--- src/rtl/adc_scheduler.sv ---
// adc_scheduler: paces rounds of ADC conversions for two player inputs
// and latches per-player samples, with timeout and overrun reporting.
`timescale 1ns/1ps

module adc_scheduler #(
  parameter int SAMPLE_DIV = 48000,
  parameter int TIMEOUT    = 1024
) (
  input  logic        clk,
  input  logic        reset,
  input  logic        enable,
  input  logic        multi,
  output logic        adc_req,
  output logic        adc_ch,
  input  logic        adc_done,
  input  logic [11:0] adc_data,
  output logic [11:0] p1data,
  output logic [11:0] p2data,
  output logic        p1_valid,
  output logic        p2_valid,
  output logic        round_tick,
  output logic        timeout_err,
  output logic        overrun
);

  localparam int TW = $clog2(TIMEOUT);
  localparam logic [19:0] DIV_LAST = 20'(SAMPLE_DIV - 1);
  localparam logic [TW-1:0] TO_LAST = TW'(TIMEOUT - 1);

  typedef enum logic [1:0] {
    S_WAIT,
    S_REQ_P1,
    S_REQ_P2
  } state_t;

  state_t r_state;
  state_t w_state_nxt;

  logic [19:0]   r_div;
  logic [TW-1:0] r_to;
  logic          r_round_multi;

  logic          r_req;
  logic          r_ch;
  logic [11:0]   r_p1data;
  logic [11:0]   r_p2data;
  logic          r_p1_valid;
  logic          r_p2_valid;
  logic          r_tick;
  logic          r_to_err;
  logic          r_ovr;

  logic w_div_wrap;
  logic w_tick;
  logic w_expire;
  logic w_adv;
  logic w_start;
  logic w_p1_upd;
  logic w_p2_upd;
  logic w_end;
  logic w_to_hit;
  logic w_busy;

  assign w_div_wrap = (r_div == DIV_LAST);
  assign w_tick     = enable && w_div_wrap;
  assign w_expire   = (r_to == TO_LAST);
  assign w_adv      = adc_done || w_expire;
  assign w_busy     = (r_state != S_WAIT);

  // Sample-rate divider; held at zero while disabled.
  always_ff @(posedge clk or posedge reset) begin
    if (reset) begin
      r_div <= '0;
    end else if (!enable || w_div_wrap) begin
      r_div <= '0;
    end else begin
      r_div <= r_div + 20'd1;
    end
  end

  // Per-request watchdog; restarts on every state change.
  always_ff @(posedge clk or posedge reset) begin
    if (reset) begin
      r_to <= '0;
    end else if (!w_busy || (w_state_nxt != r_state)) begin
      r_to <= '0;
    end else begin
      r_to <= r_to + TW'(1);
    end
  end

  // State register and round-mode snapshot taken at round start.
  always_ff @(posedge clk or posedge reset) begin
    if (reset) begin
      r_state       <= S_WAIT;
      r_round_multi <= 1'b0;
    end else begin
      r_state <= w_state_nxt;
      if (w_start) begin
        r_round_multi <= multi;
      end
    end
  end

  // Next-state logic; a timeout advances exactly like a done,
  // and a done on the expiry cycle counts as a done.
  always_comb begin
    w_state_nxt = r_state;
    w_start     = 1'b0;
    w_p1_upd    = 1'b0;
    w_p2_upd    = 1'b0;
    w_end       = 1'b0;
    w_to_hit    = 1'b0;
    unique case (r_state)
      S_WAIT: begin
        if (w_tick) begin
          w_start     = 1'b1;
          w_state_nxt = S_REQ_P1;
        end
      end
      S_REQ_P1: begin
        if (w_adv) begin
          w_p1_upd = adc_done;
          w_to_hit = !adc_done;
          if (r_round_multi) begin
            w_state_nxt = S_REQ_P2;
          end else begin
            w_state_nxt = S_WAIT;
            w_end       = 1'b1;
          end
        end
      end
      S_REQ_P2: begin
        if (w_adv) begin
          w_p2_upd    = adc_done;
          w_to_hit    = !adc_done;
          w_state_nxt = S_WAIT;
          w_end       = 1'b1;
        end
      end
      default: begin
        w_state_nxt = S_WAIT;
      end
    endcase
  end

  // Registered outputs derived from the upcoming state and events.
  always_ff @(posedge clk or posedge reset) begin
    if (reset) begin
      r_req      <= 1'b0;
      r_ch       <= 1'b0;
      r_p1data   <= '0;
      r_p2data   <= '0;
      r_p1_valid <= 1'b0;
      r_p2_valid <= 1'b0;
      r_tick     <= 1'b0;
      r_to_err   <= 1'b0;
      r_ovr      <= 1'b0;
    end else begin
      r_req      <= (w_state_nxt != S_WAIT);
      r_ch       <= (w_state_nxt == S_REQ_P2);
      r_p1_valid <= w_p1_upd;
      r_p2_valid <= w_p2_upd;
      r_tick     <= w_end;
      r_to_err   <= r_to_err | w_to_hit;
      r_ovr      <= r_ovr | (w_tick && w_busy);
      if (w_p1_upd) begin
        r_p1data <= adc_data;
      end
      if (w_p2_upd) begin
        r_p2data <= adc_data;
      end
    end
  end

  assign adc_req     = r_req;
  assign adc_ch      = r_ch;
  assign p1data      = r_p1data;
  assign p2data      = r_p2data;
  assign p1_valid    = r_p1_valid;
  assign p2_valid    = r_p2_valid;
  assign round_tick  = r_tick;
  assign timeout_err = r_to_err;
  assign overrun     = r_ovr;

endmodule
--- config.mk ---
export PLATFORM = ihp-sg13g2
export DESIGN_NAME = adc_scheduler
export DESIGN_NICKNAME = d
export VERILOG_FILES = /design/src/rtl/adc_scheduler.sv
export SDC_FILE = /design/constraint.sdc
export NUM_CORES = 1
export LEC_CHECK = 0
export BUFFER_PORTS_ARGS = -buffer_cell sg13g2_buf_2
export CORE_MARGIN = 20
export CORE_UTILIZATION = 45
export DETAILED_ROUTE_END_ITERATION = 16
export PLACE_DENSITY = 0.79
export SLEW_MARGIN = 20
export SYNTH_ARGS = -nofsm -noshare
export SYNTH_HDL_FRONTEND = slang
export SYNTH_SLANG_ARGS = --single-unit
--- constraint.sdc ---
create_clock -name clk -period 2.8 [get_ports clk]
set_clock_uncertainty 0.1 [all_clocks]
set_input_delay 0.28 -clock clk [delete_from_list [all_inputs] [get_ports clk]]
set_output_delay 0.28 -clock clk [all_outputs]
set_load 0.05 [all_outputs]
* Word-level counts from Yosys, hierarchy flattened
Index checks and enable logic that the tools add are counted.
** Word-level totals
- Memories kept :: 0
- Output and inout port bits :: 31
- Bits in registers :: 64
- Latch bits :: 0
- Memory bits (read-only) :: 0
- Memory bits (writable) :: 0
- Word-level logic and storage cells :: 53
** Cells by class
- $mul :: 0
- Reductions and logical operators :: 12
- Multiplexer cells :: 18
- Equal/unequal tests :: 6
- Shift-type cells :: 0
- Order comparisons :: 0
- Add/sub/neg operators :: 2
- Bitwise logic cells :: 2
- Divide/modulo/power cells :: 0
** Operator list (count)
- $add 20x1->20 const B :: 1
- $eq 20x16->1 const B :: 1
- $mux 20 :: 1
- $add 10x1->10 const B :: 1
- $eq 10x10->1 const B :: 1
- $mux 1 :: 10
- $mux 10 :: 1
- $mux 2 :: 4
- $pmux 2 s3 :: 1
- $eq 2x2->1 const B :: 2
- $reduce_bool 2->1 :: 2
- $logic_not 1->1 :: 3
- $logic_or 1x1->1 :: 3
- $eq 2x1->1 const B :: 1
- $logic_and 1x1->1 :: 2
- $logic_not 2->1 :: 1
- $ne 2x2->1 :: 1
- $or 1x1->1 :: 2
- $pmux 1 s2 :: 1
- $reduce_or 2->1 :: 1

* Depth between registers and ports, before layout
Gate-level depths: netlist of the first run.
- Word-level depth :: 7
- Gate-level depth with buffers :: 7
- Mapped depth without buffers :: 4

* Worst setup path before layout of the first run
No wires, ideal clock.
- Path type :: reg2reg
- Start :: register adc_ch (netlist name)
- End :: register r_p2data[0], in the netlist p2data[0]
- Library setup time :: 0.121 ns
- Period minus slack after synthesis :: 1.209 ns
- Slack :: 1.591 ns
- Stages on the path, launching flop included :: 5
- Arrival :: 0.988 ns
- Required time :: 2.579 ns
- Cells stage by stage :: dfrbpq_1 > nor2b_1 > nand2_1 > buf_2 > mux2_1
** RTL lines
- end signal, assigned :: RTL line 171 : r_p2data <= adc_data;
- end, declared :: RTL line 46 : logic [11:0] r_p2data;

* Worst setup path in the final report of the first run
- Start :: register r_div[0]
- End :: register r_div[14]
** On the way
- Longest elaborated chain between the ends :: 3
** RTL lines
- start, declared :: RTL line 39 : logic [19:0] r_div;
- start signal, assigned :: RTL line 77 : r_div <= r_div + 20'd1;
- branches (longest 2 deep; another with $add 20x1->20)
- $mux 20 (*) :: RTL line 74 : end else if (!enable || w_div_wrap) begin
Every way passes the cells marked *.
A chain may end at the register's enable or synchronous reset.

==> results of run 1 <==
[power by group]
part	total (mW)	internal (mW)	switching (mW)
combinational	0.0308	0.0106	0.0202
clock	0.659	0.430	0.229
sequential	1.22	1.22	0.00305
[cells in the final DEF, fill, tap and decap left out]
cell type,netlist,final
nand3b_1,1,1
nand4_1,10,10
and4_1,5,5
dfrbpq_1,63,63
nor2_1,27,27
nand2_1,13,13
and2_1,7,7
nor2b_1,2,2
buf_1,0,14
nor3_1,4,4
buf_8,2,16
or3_1,5,5
buf_2,7,47
nor4_1,5,5
xor2_1,11,11
nand2b_1,2,2
or2_1,1,1
nand3_1,13,13
a21oi_1,12,12
inv_1,13,14
mux2_1,26,26
o21ai_1,9,9
xnor2_1,10,10
buf_4,0,1
and3_1,1,1
[worst max-delay path, stage by stage (launching register included)]
cell and delay [ns]:
dfrbpq_1 0.23, nand4_1 0.29, or3_1 0.29, buf_1 0.16, or3_1 0.17, a21oi_1 0.07
[through the flow]
stage	worst slack (ns)	power (mW)	hold slack, ns	std cells	instance area, sq um
floorplan	1.11	1.25	0.180	249	5110
CTS	1.36	1.93	0.0427	319	5930
detailed placement	1.28	1.27	0.175	301	5530
global route	1.25	1.97	0.0261	319	5930
finish	1.35	1.91	0.0535	319	5930
global placement	1.32	1.27	0.174	301	5530
[sequential cells by signal, summed over array words and instances, names as in the netlist]
| register | flops |
|---|---|
| r_div | 20 |
| p1data | 12 |
| p2data | 12 |
| r_to | 10 |
| adc_ch | 1 |
| adc_req | 1 |
| overrun | 1 |
| p1_valid | 1 |
| p2_valid | 1 |
| r_round_multi | 1 |
| r_state | 1 |
| round_tick | 1 |
| timeout_err | 1 |
[area by class of cell]
cell class              instances  share of cell area, %
repair buffers                 61                   8.91
multi-input cells             164                   31.1
clock inverters                 1                 0.0918
flip-flops and latches         63                   52.1
inverters                      13                   1.19
clock buffers                  17                   6.61
[cell families after synthesis]
kind of cell	after synthesis	share of synthesized area (%)
AOI/OAI and AO/OA	21	3.73
buffers and inverters	22	3.55
muxes	26	9.23
xor gates and xnor gates	21	5.96
DFF	63	60.4
and+or+nand+nor	96	17.2
[final timing paths]
path	slack, ns	endpoint	depth (start not counted)
max	1.35	r_div[14]	5
min	0.05	p1data[5]	2
max reg2reg	1.35	r_div[14]	5
min reg2reg	0.18	overrun	1
max in group asynchronous	1.64	r_to[9]	5
min in group asynchronous	0.21	p1data[7]	2
[routing by layer]
| layer | track usage, % | share of wire [%] | vias to the layer above |
|---|---|---|---|
| Metal1 | - | - | 1054 |
| Metal2 | 15.2 | 58 | 894 |
| Metal3 | 7.91 | 39 | 35 |
| Metal4 | 0.0859 | 2.9 | 0 |
| Metal5 | 0 | 0 | - |
==> impl_metrics.csv, run 1 <==
group,metric,value,unit
setup_path,crit_start,"r_div[0]",
timing,slew_headroom,85.7,%
yosys,ys_types,23,
drt,wirelength,8320,um
setup_path,critPathMaxFanout,7,
drt,wl_metal3,3220,um
clock_network,cts_resized,0,
drt,routed-wl-metal4,241,um
grt,grt_max_degree,17,
timing,final_max_slew_viol_count,0,
clock_network,postCtsSetupRepairBufs,0,
placement,place_congestion,0.478,
yosys,yosysTopAreaCell,"dfrbpq_1",
die,io_pins,48,
timing,setup_viol_count_final,0,
grt,grt_pass1_wl,13200,um
yosys,yosysTopAreaCellShare,60.4,%
finish,post-route-util,54.8,%
hold_path,hp-start,"adc_data[5]",
die,die_w,147,um
die,dieArea,21500,sq um
clock_network,clkLatencyLatePin,0.32,ns
yosys,synth_common_cells,"63 x dfrbpq_1, 27 x nor2_1, 26 x mux2_1",
die,die_h,147,um
yosys,syn_inst,249,
timing,final.min_clock_period,1.45,ns
finish,drive_gt1_share,20.1,%
grt,antenna_found_initial,0,
grt,grt_pass1_vias,1990,
timing,grt_setup_unrepaired,"no",
setup_path,cp-start-kind,"register",
yosys,yosys_warnings,1,
finish,regArea,3090,sq um
hold_path,hold_class,"in2reg",
timing,hold_violations,0,
clock_network,tritoncts,"built",
setup_path,crit_required,2.90,ns
power_and_ir_drop,worst_ir_drop_vdd,3440,uV
timing,fmaxAchievable,0.691,GHz
timing,drv_fanout,1,
clock_network,cts_root_buf,"buf_4",
finish,n_antenna_cell,0,
die,start_util,47.2,%
yosys,ys_seq_area_share,60.4,%
drt,post_drt_via_cell_ratio,6.22,
clock_network,cts_sinks,63,
clock_network,path_clk_slew,0.03,ns
drt,dr_total_vias,1983,
power_and_ir_drop,power.density,323,nW/um^2
die,taps,0,
clock_network,clockBufferDepth,2,
drt,wl_metal2,4850,um
yosys,yosys_register_bits,63,
yosys,yosysMostFrequentCell,"dfrbpq_1",
timing,fin_tns_setup,0,ns
finish,nNetsFinal,337,
yosys,synth_nets,266,
grt,track_usage,5.57,%
die,num_rows,27,
timing,worstMarginPinSlew,0.359,ns
die,core_region_area,10800,sq um
yosys,avgSynthCellArea,20.5,sq um
timing,fin_crit_sh,51.7,%
drt,post-route-drc-count,0,
yosys,synth_area,5110,sq um
clock_network,h-tree-depth,4,
setup_path,reg2reg_from,"r_div[0]",
placement,portBuffers,47,
drt,ant_nets,0,
placement,hpwl,6430,um
flow_run,drv_cap,0,
clock_network,cts_hold_buf,0,
drt,routedWlPerCell,26.1,um
yosys,synth_top_flop_cell,"dfrbpq_1",
setup_path,worst_setup_path_end_kind,"register",
status,violations,"max-fanout violations",
finish,multi_input_area,1850,sq um
finish,syn_to_final_growth,15.9,%
drt,drtIter0Drc,76,
setup_path,critPathKind,"reg2reg",
finish,n_fill_cell,572,
drt,first_pass_iters,4,
grt,grt-ovfl-total,0,
setup_path,worst-endpoint-arrival,1.54,ns
status,status,"finished with violations",
clock_network,cts_buffers,17,
power_and_ir_drop,leakage,341,nW
yosys,synth_area_leaders,"dfrbpq_1 60%, mux2_1 9.2%, nor2_1 3.8%",
Power figures use the tool's default switching activity.
==> run 2, diff against run 1 <==
- PLACE_DENSITY: 0.79 -> 0.81
- clock period: 2.8 -> 1.3 ns (I/O delays scaled with it)
==> impl_metrics.csv, run 2 (synthesis results as in run 1) <==
group,metric,value,unit
drt,wl_metal2,5340,um
timing,final_max_slew_viol_count,0,
setup_path,worst-path-buf-inv,1,
drt,drtIter0Drc,97,
setup_path,cp-start-kind,"register",
clock_network,cts_buffers,17,
power_and_ir_drop,seqPwrFrac,63.0,%
die,die_w,147,um
grt,grt_pass1_vias,2122,
clock_network,path_clk_slew,0.03,ns
drt,ant_nets,0,
clock_network,h-tree-depth,4,
timing,fin_crit_sh,96.0,%
setup_path,max_stage_delay,0.38,ns
drt,wl_metal3,3340,um
die,start_util,47.2,%
timing,worstMarginPinSlew,0.233,ns
finish,post-route-util,59.3,%
grt,grt_max_degree,17,
setup_path,cp_top_family,"buffers and inverters",
setup_path,slowest_stage,"dlygate4sd3_1",
die,dieArea,21500,sq um
die,num_rows,27,
power_and_ir_drop,leakage,323,nW
die,die_h,147,um
power_and_ir_drop,p_sw_share,13.6,%
power_and_ir_drop,pwr-share-comb,2.5,%
placement,portBuffers,47,
flow_run,drv_cap,0,
timing,fmaxAchievable,0.801,GHz
placement,hpwl,6590,um
setup_path,worst_setup_path_end_kind,"register",
setup_path,worstPathCellList,"nor2b_2 > nand2_1 > mux2_1 > dlygate4sd3_1",
clock_network,tritoncts,"built",
drt,first_pass_iters,4,
die,core_region_area,10800,sq um
finish,final_common_cell,"dfrbpq_1",
timing,setup_viol_count_final,0,
clock_network,clockBufferDepth,2,
timing,grt_setup_unrepaired,"no",
power_and_ir_drop,design_power_total,4.18,mW
grt,grt-ovfl-total,0,
power_and_ir_drop,power.switching,571,uW
finish,n_antenna_cell,0,
drt,dr_total_vias,2143,
finish,layout_common_cells,"63 x dfrbpq_1, 52 x buf_2, 30 x buf_1",
status,status,"finished with violations",
die,taps,0,
grt,track_usage,5.74,%
timing,final.min_clock_period,1.25,ns
setup_path,critPathKind,"reg2reg",
setup_path,worst-endpoint-arrival,1.36,ns
drt,routedWlPerCell,24.9,um
setup_path,critPathMaxFanout,5,
timing,fin_tns_setup,0,ns
setup_path,crit_required,1.41,ns
finish,top_register,"r_div",
placement,place_congestion,0.463,
status,violations,"max-fanout violations",
finish,nNetsFinal,376,
timing,hold_violations,0,
grt,antenna_found_initial,0,
grt,grt_pass1_wl,13700,um
clock_network,clkLatencyLatePin,0.33,ns
timing,hold-worst-slack,0.195,ns
drt,post-route-drc-count,0,
finish,syn_to_final_growth,25.5,%
finish,drive_gt1_share,20.7,%
clock_network,cts_sinks,63,
timing,slew_headroom,90.7,%
power_and_ir_drop,intPower,3.61,mW
power_and_ir_drop,power.density,652,nW/um^2
power_and_ir_drop,worst_ir_drop_vdd,4650,uV
hold_path,hold_class,"reg2reg",
drt,post_drt_via_cell_ratio,5.99,
timing,drv_fanout,1,
clock_network,cts_root_buf,"buf_4",
drt,wirelength,8910,um
power_and_ir_drop,p_clk_share,34.4,%
drt,routed-wl-metal4,220,um
die,io_pins,48,
finish,largest_reg_flops,20,
## run 2: power groups by stage
stage / Sequential (mW) / Combinational [mW] / Clock (mW)
2_1_floorplan: 2.66 / 0.0353 / 0
3_3_place_gp: 2.66 / 0.0717 / 0
3_5_place_dp: 2.66 / 0.0747 / 0
4_1_cts: 2.64 / 0.105 / 1.46
5_1_grt: 2.63 / 0.114 / 1.54
6_report: 2.64 / 0.106 / 1.44
## run 2: cell type report
type                       count  area, sq um
clock inverter                 1         5.44
clock buffer                  17          392
timing repair buffer         100          991
sequential                    63         3090
multi-input combinational    164         1870
fill                         520         4410
inverter                      13         72.6
## run 2: timing repair
item,CTS,global route
endpoints found under the setup margin,1,19
hold endpoints to repair,31,0
hold buffers,17,0
gates resized for setup,1,5
pin swaps,0,2
setup buffers,0,2
gates cloned,0,0
## run 2: path summary, 6_finish.rpt
| check | start | to | slack (ns) | cells past startpoint |
|---|---|---|---|---|
| max | r_state[0] | p1data[9] | 0.05 | 4 |
| min | overrun | overrun | 0.19 | 1 |
| max reg2reg | r_state[0] | p1data[9] | 0.05 | 4 |
| min reg2reg | overrun | overrun | 0.19 | 1 |
| max in group asynchronous | reset | p1_valid | 0.33 | 5 |
| min in group asynchronous | reset | r_to[3] | 0.31 | 3 |
## run 2: routing by layer
| metal | GRT usage (%) | share of wire [%] |
|---|---|---|
| Metal5 | 0 | 0 |
| Metal4 | 0 | 2.5 |
| Metal3 | 7.77 | 38 |
| Metal2 | 16.3 | 60 |
## run 2: per-stage QoR
step | setup WS [ns] | area [sq um] | std cells
final | 0.0516 | 6420 | 358
after global routing | 0.00712 | 6420 | 358
after CTS | 0.00181 | 6370 | 356
after detailed placement | 0.00840 | 5700 | 321
after global placement | 0.0688 | 5700 | 321
after floorplan | 0.0910 | 5110 | 249
==> run 3, diff against run 2 <==
- clock period: 1.3 -> 1 ns (I/O delays scaled with it)
==> impl_metrics.csv, run 3 (synthesis results as in run 1) <==
group,metric,value,unit
hold_path,hold_class,"reg2reg",
finish,largest_reg_flops,20,
finish,n_antenna_cell,0,
clock_network,clockBufferDepth,2,
power_and_ir_drop,p_sw_share,14.9,%
clock_network,cts_buffers,17,
die,num_rows,27,
drt,dr_total_vias,2649,
power_and_ir_drop,worst_ir_drop_vdd,8250,uV
placement,dp.cells,357,
placement,place_congestion,0.476,
power_and_ir_drop,design_power_total,5.73,mW
setup_path,critPathKind,"reg2reg",
flow_run,drv_cap,0,
clock_network,path_clk_slew,0.03,ns
grt,grt_pass1_vias,2476,
timing,drv_fanout,1,
power_and_ir_drop,seqPwrFrac,59.8,%
drt,wirelength,11800,um
timing,slew_headroom,92.3,%
finish,fin_cells,428,
finish,n_fill_cell,454,
placement,hpwl,7100,um
grt,track_usage,6.98,%
status,violations,"max-fanout violations, negative setup slack",
drt,routed-wl-metal4,755,um
status,status,"finished with violations",
setup_path,worst-endpoint-arrival,1.29,ns
timing,setup_viol_count_final,55,
hold_path,whs_path_depth,1,
placement,portBuffers,47,
drt,routedWlPerCell,27.7,um
timing,hold_violations,0,
timing,worst_slack,-0.184,ns
clock_network,cts_sinks,63,
drt,drtIter0Drc,201,
placement,post-place-ws,-0.177,ns
finish,syn_to_final_growth,42.8,%
setup_path,crit_required,1.11,ns
power_and_ir_drop,p_clk_share,37.2,%
finish,final_common_cell,"buf_1",
timing,fin_crit_sh,118,%
grt,grt_max_degree,17,
die,io_pins,48,
die,die_h,147,um
finish,post-route-util,67.4,%
timing,grt_setup_unrepaired,"yes",
die,core_region_area,10800,sq um
setup_path,r2r_cells,6,
drt,post-route-drc-count,0,
finish,top_register,"r_div",
die,start_util,47.2,%
finish,drive_gt1_share,33.4,%
die,die_w,147,um
timing,fmaxAchievable,0.845,GHz
timing,final.min_clock_period,1.18,ns
power_and_ir_drop,power.switching,852,uW
die,dieArea,21500,sq um
setup_path,worst_setup_path_end_kind,"register",
die,taps,0,
clock_network,cts_root_buf,"buf_4",
grt,grt-ovfl-total,0,
drt,wl_metal2,7110,um
clock_network,tritoncts,"built",
setup_path,critPathMaxFanout,7,
drt,ant_nets,0,
clock_network,h-tree-depth,4,
power_and_ir_drop,leakage,287,nW
power_and_ir_drop,pwr-share-comb,3.0,%
power_and_ir_drop,power.density,785,nW/um^2
finish,layout_common_cells,"73 x buf_1, 66 x buf_2, 51 x dfrbpq_1",
power_and_ir_drop,intPower,4.88,mW
drt,top_layer_used,"Metal4",
clock_network,clkLatencyLatePin,0.33,ns
setup_path,cp-start-kind,"register",
timing,final_max_slew_viol_count,0,
grt,antenna_found_initial,0,
timing,worstMarginPinSlew,0.192,ns
finish,nNetsFinal,432,
drt,wl_metal3,3980,um
drt,post_drt_via_cell_ratio,6.19,
drt,first_pass_iters,4,
grt,grt_pass1_wl,16600,um
## run 3: metrics by stage
stage               TNS (ns)  cell area (sq um)  hold slack (ns)
floorplan              -2.16               5180            0.129
global placement       -2.08               6110            0.170
detailed placement     -3.16               6110            0.173
CTS                    -2.37               7050            0.179
global route           -6.76               7300            0.196
finish                 -4.00               7300            0.178
## run 3: timing repair
| item | in CTS | in global routing |
|---|---|---|
| pin swaps | 17 | 21 |
| setup buffers | 10 | 13 |
| hold buffers | 16 | 0 |
| endpoints found under the hold margin | 37 | 0 |
| setup endpoints to repair | 31 | 48 |
| gates resized for setup | 18 | 35 |
## run 3: path summary, 6_finish.rpt
| path | startpoint | to | slack, ns |
|---|---|---|---|
| worst max-delay path | r_div[0] | r_div[14] | -0.18 |
| worst min-delay path | overrun | overrun | 0.18 |
| worst max register to register | r_div[0] | r_div[14] | -0.18 |
| worst min register to register | overrun | overrun | 0.18 |
| max in group asynchronous | reset | r_div[4] | 0.16 |
| min in group asynchronous | reset | p1data[6] | 0.33 |
## run 3: power groups by stage
stage / Clock [mW] / Sequential, mW / Combinational (mW)
3_5_place_dp: 0 / 3.46 / 0.114
3_3_place_gp: 0 / 3.46 / 0.109
4_1_cts: 2.13 / 3.43 / 0.154
2_1_floorplan: 0 / 3.46 / 0.0463
5_1_grt: 2.25 / 3.43 / 0.181
6_report: 2.13 / 3.43 / 0.171
## run 3: cell type report
class	instances	area, sq um	area share, %
clock buffer	31	494	6.76
clock inverter	1	5.44	0.0746
inverter	13	72.6	0.994
multi-input combinational	164	2000	27.5
sequential	63	3110	42.6
timing repair buffer	156	1610	22.1
## run 3: per-layer routing
metal / vias to the layer above / track usage, %
Metal5: - / 0
Metal4: 0 / 0
Metal3: 127 / 8.86
Metal2: 1270 / 20.5
Metal1: 1252 / -
## run 3: critical path, cell delays in order (launching register included)
cell and delay (ns):
dfrbpq_2 0.19, nand4_1 0.15, buf_1 0.11, or3_1 0.19
buf_8 0.10, or3_1 0.14, a21oi_2 0.09
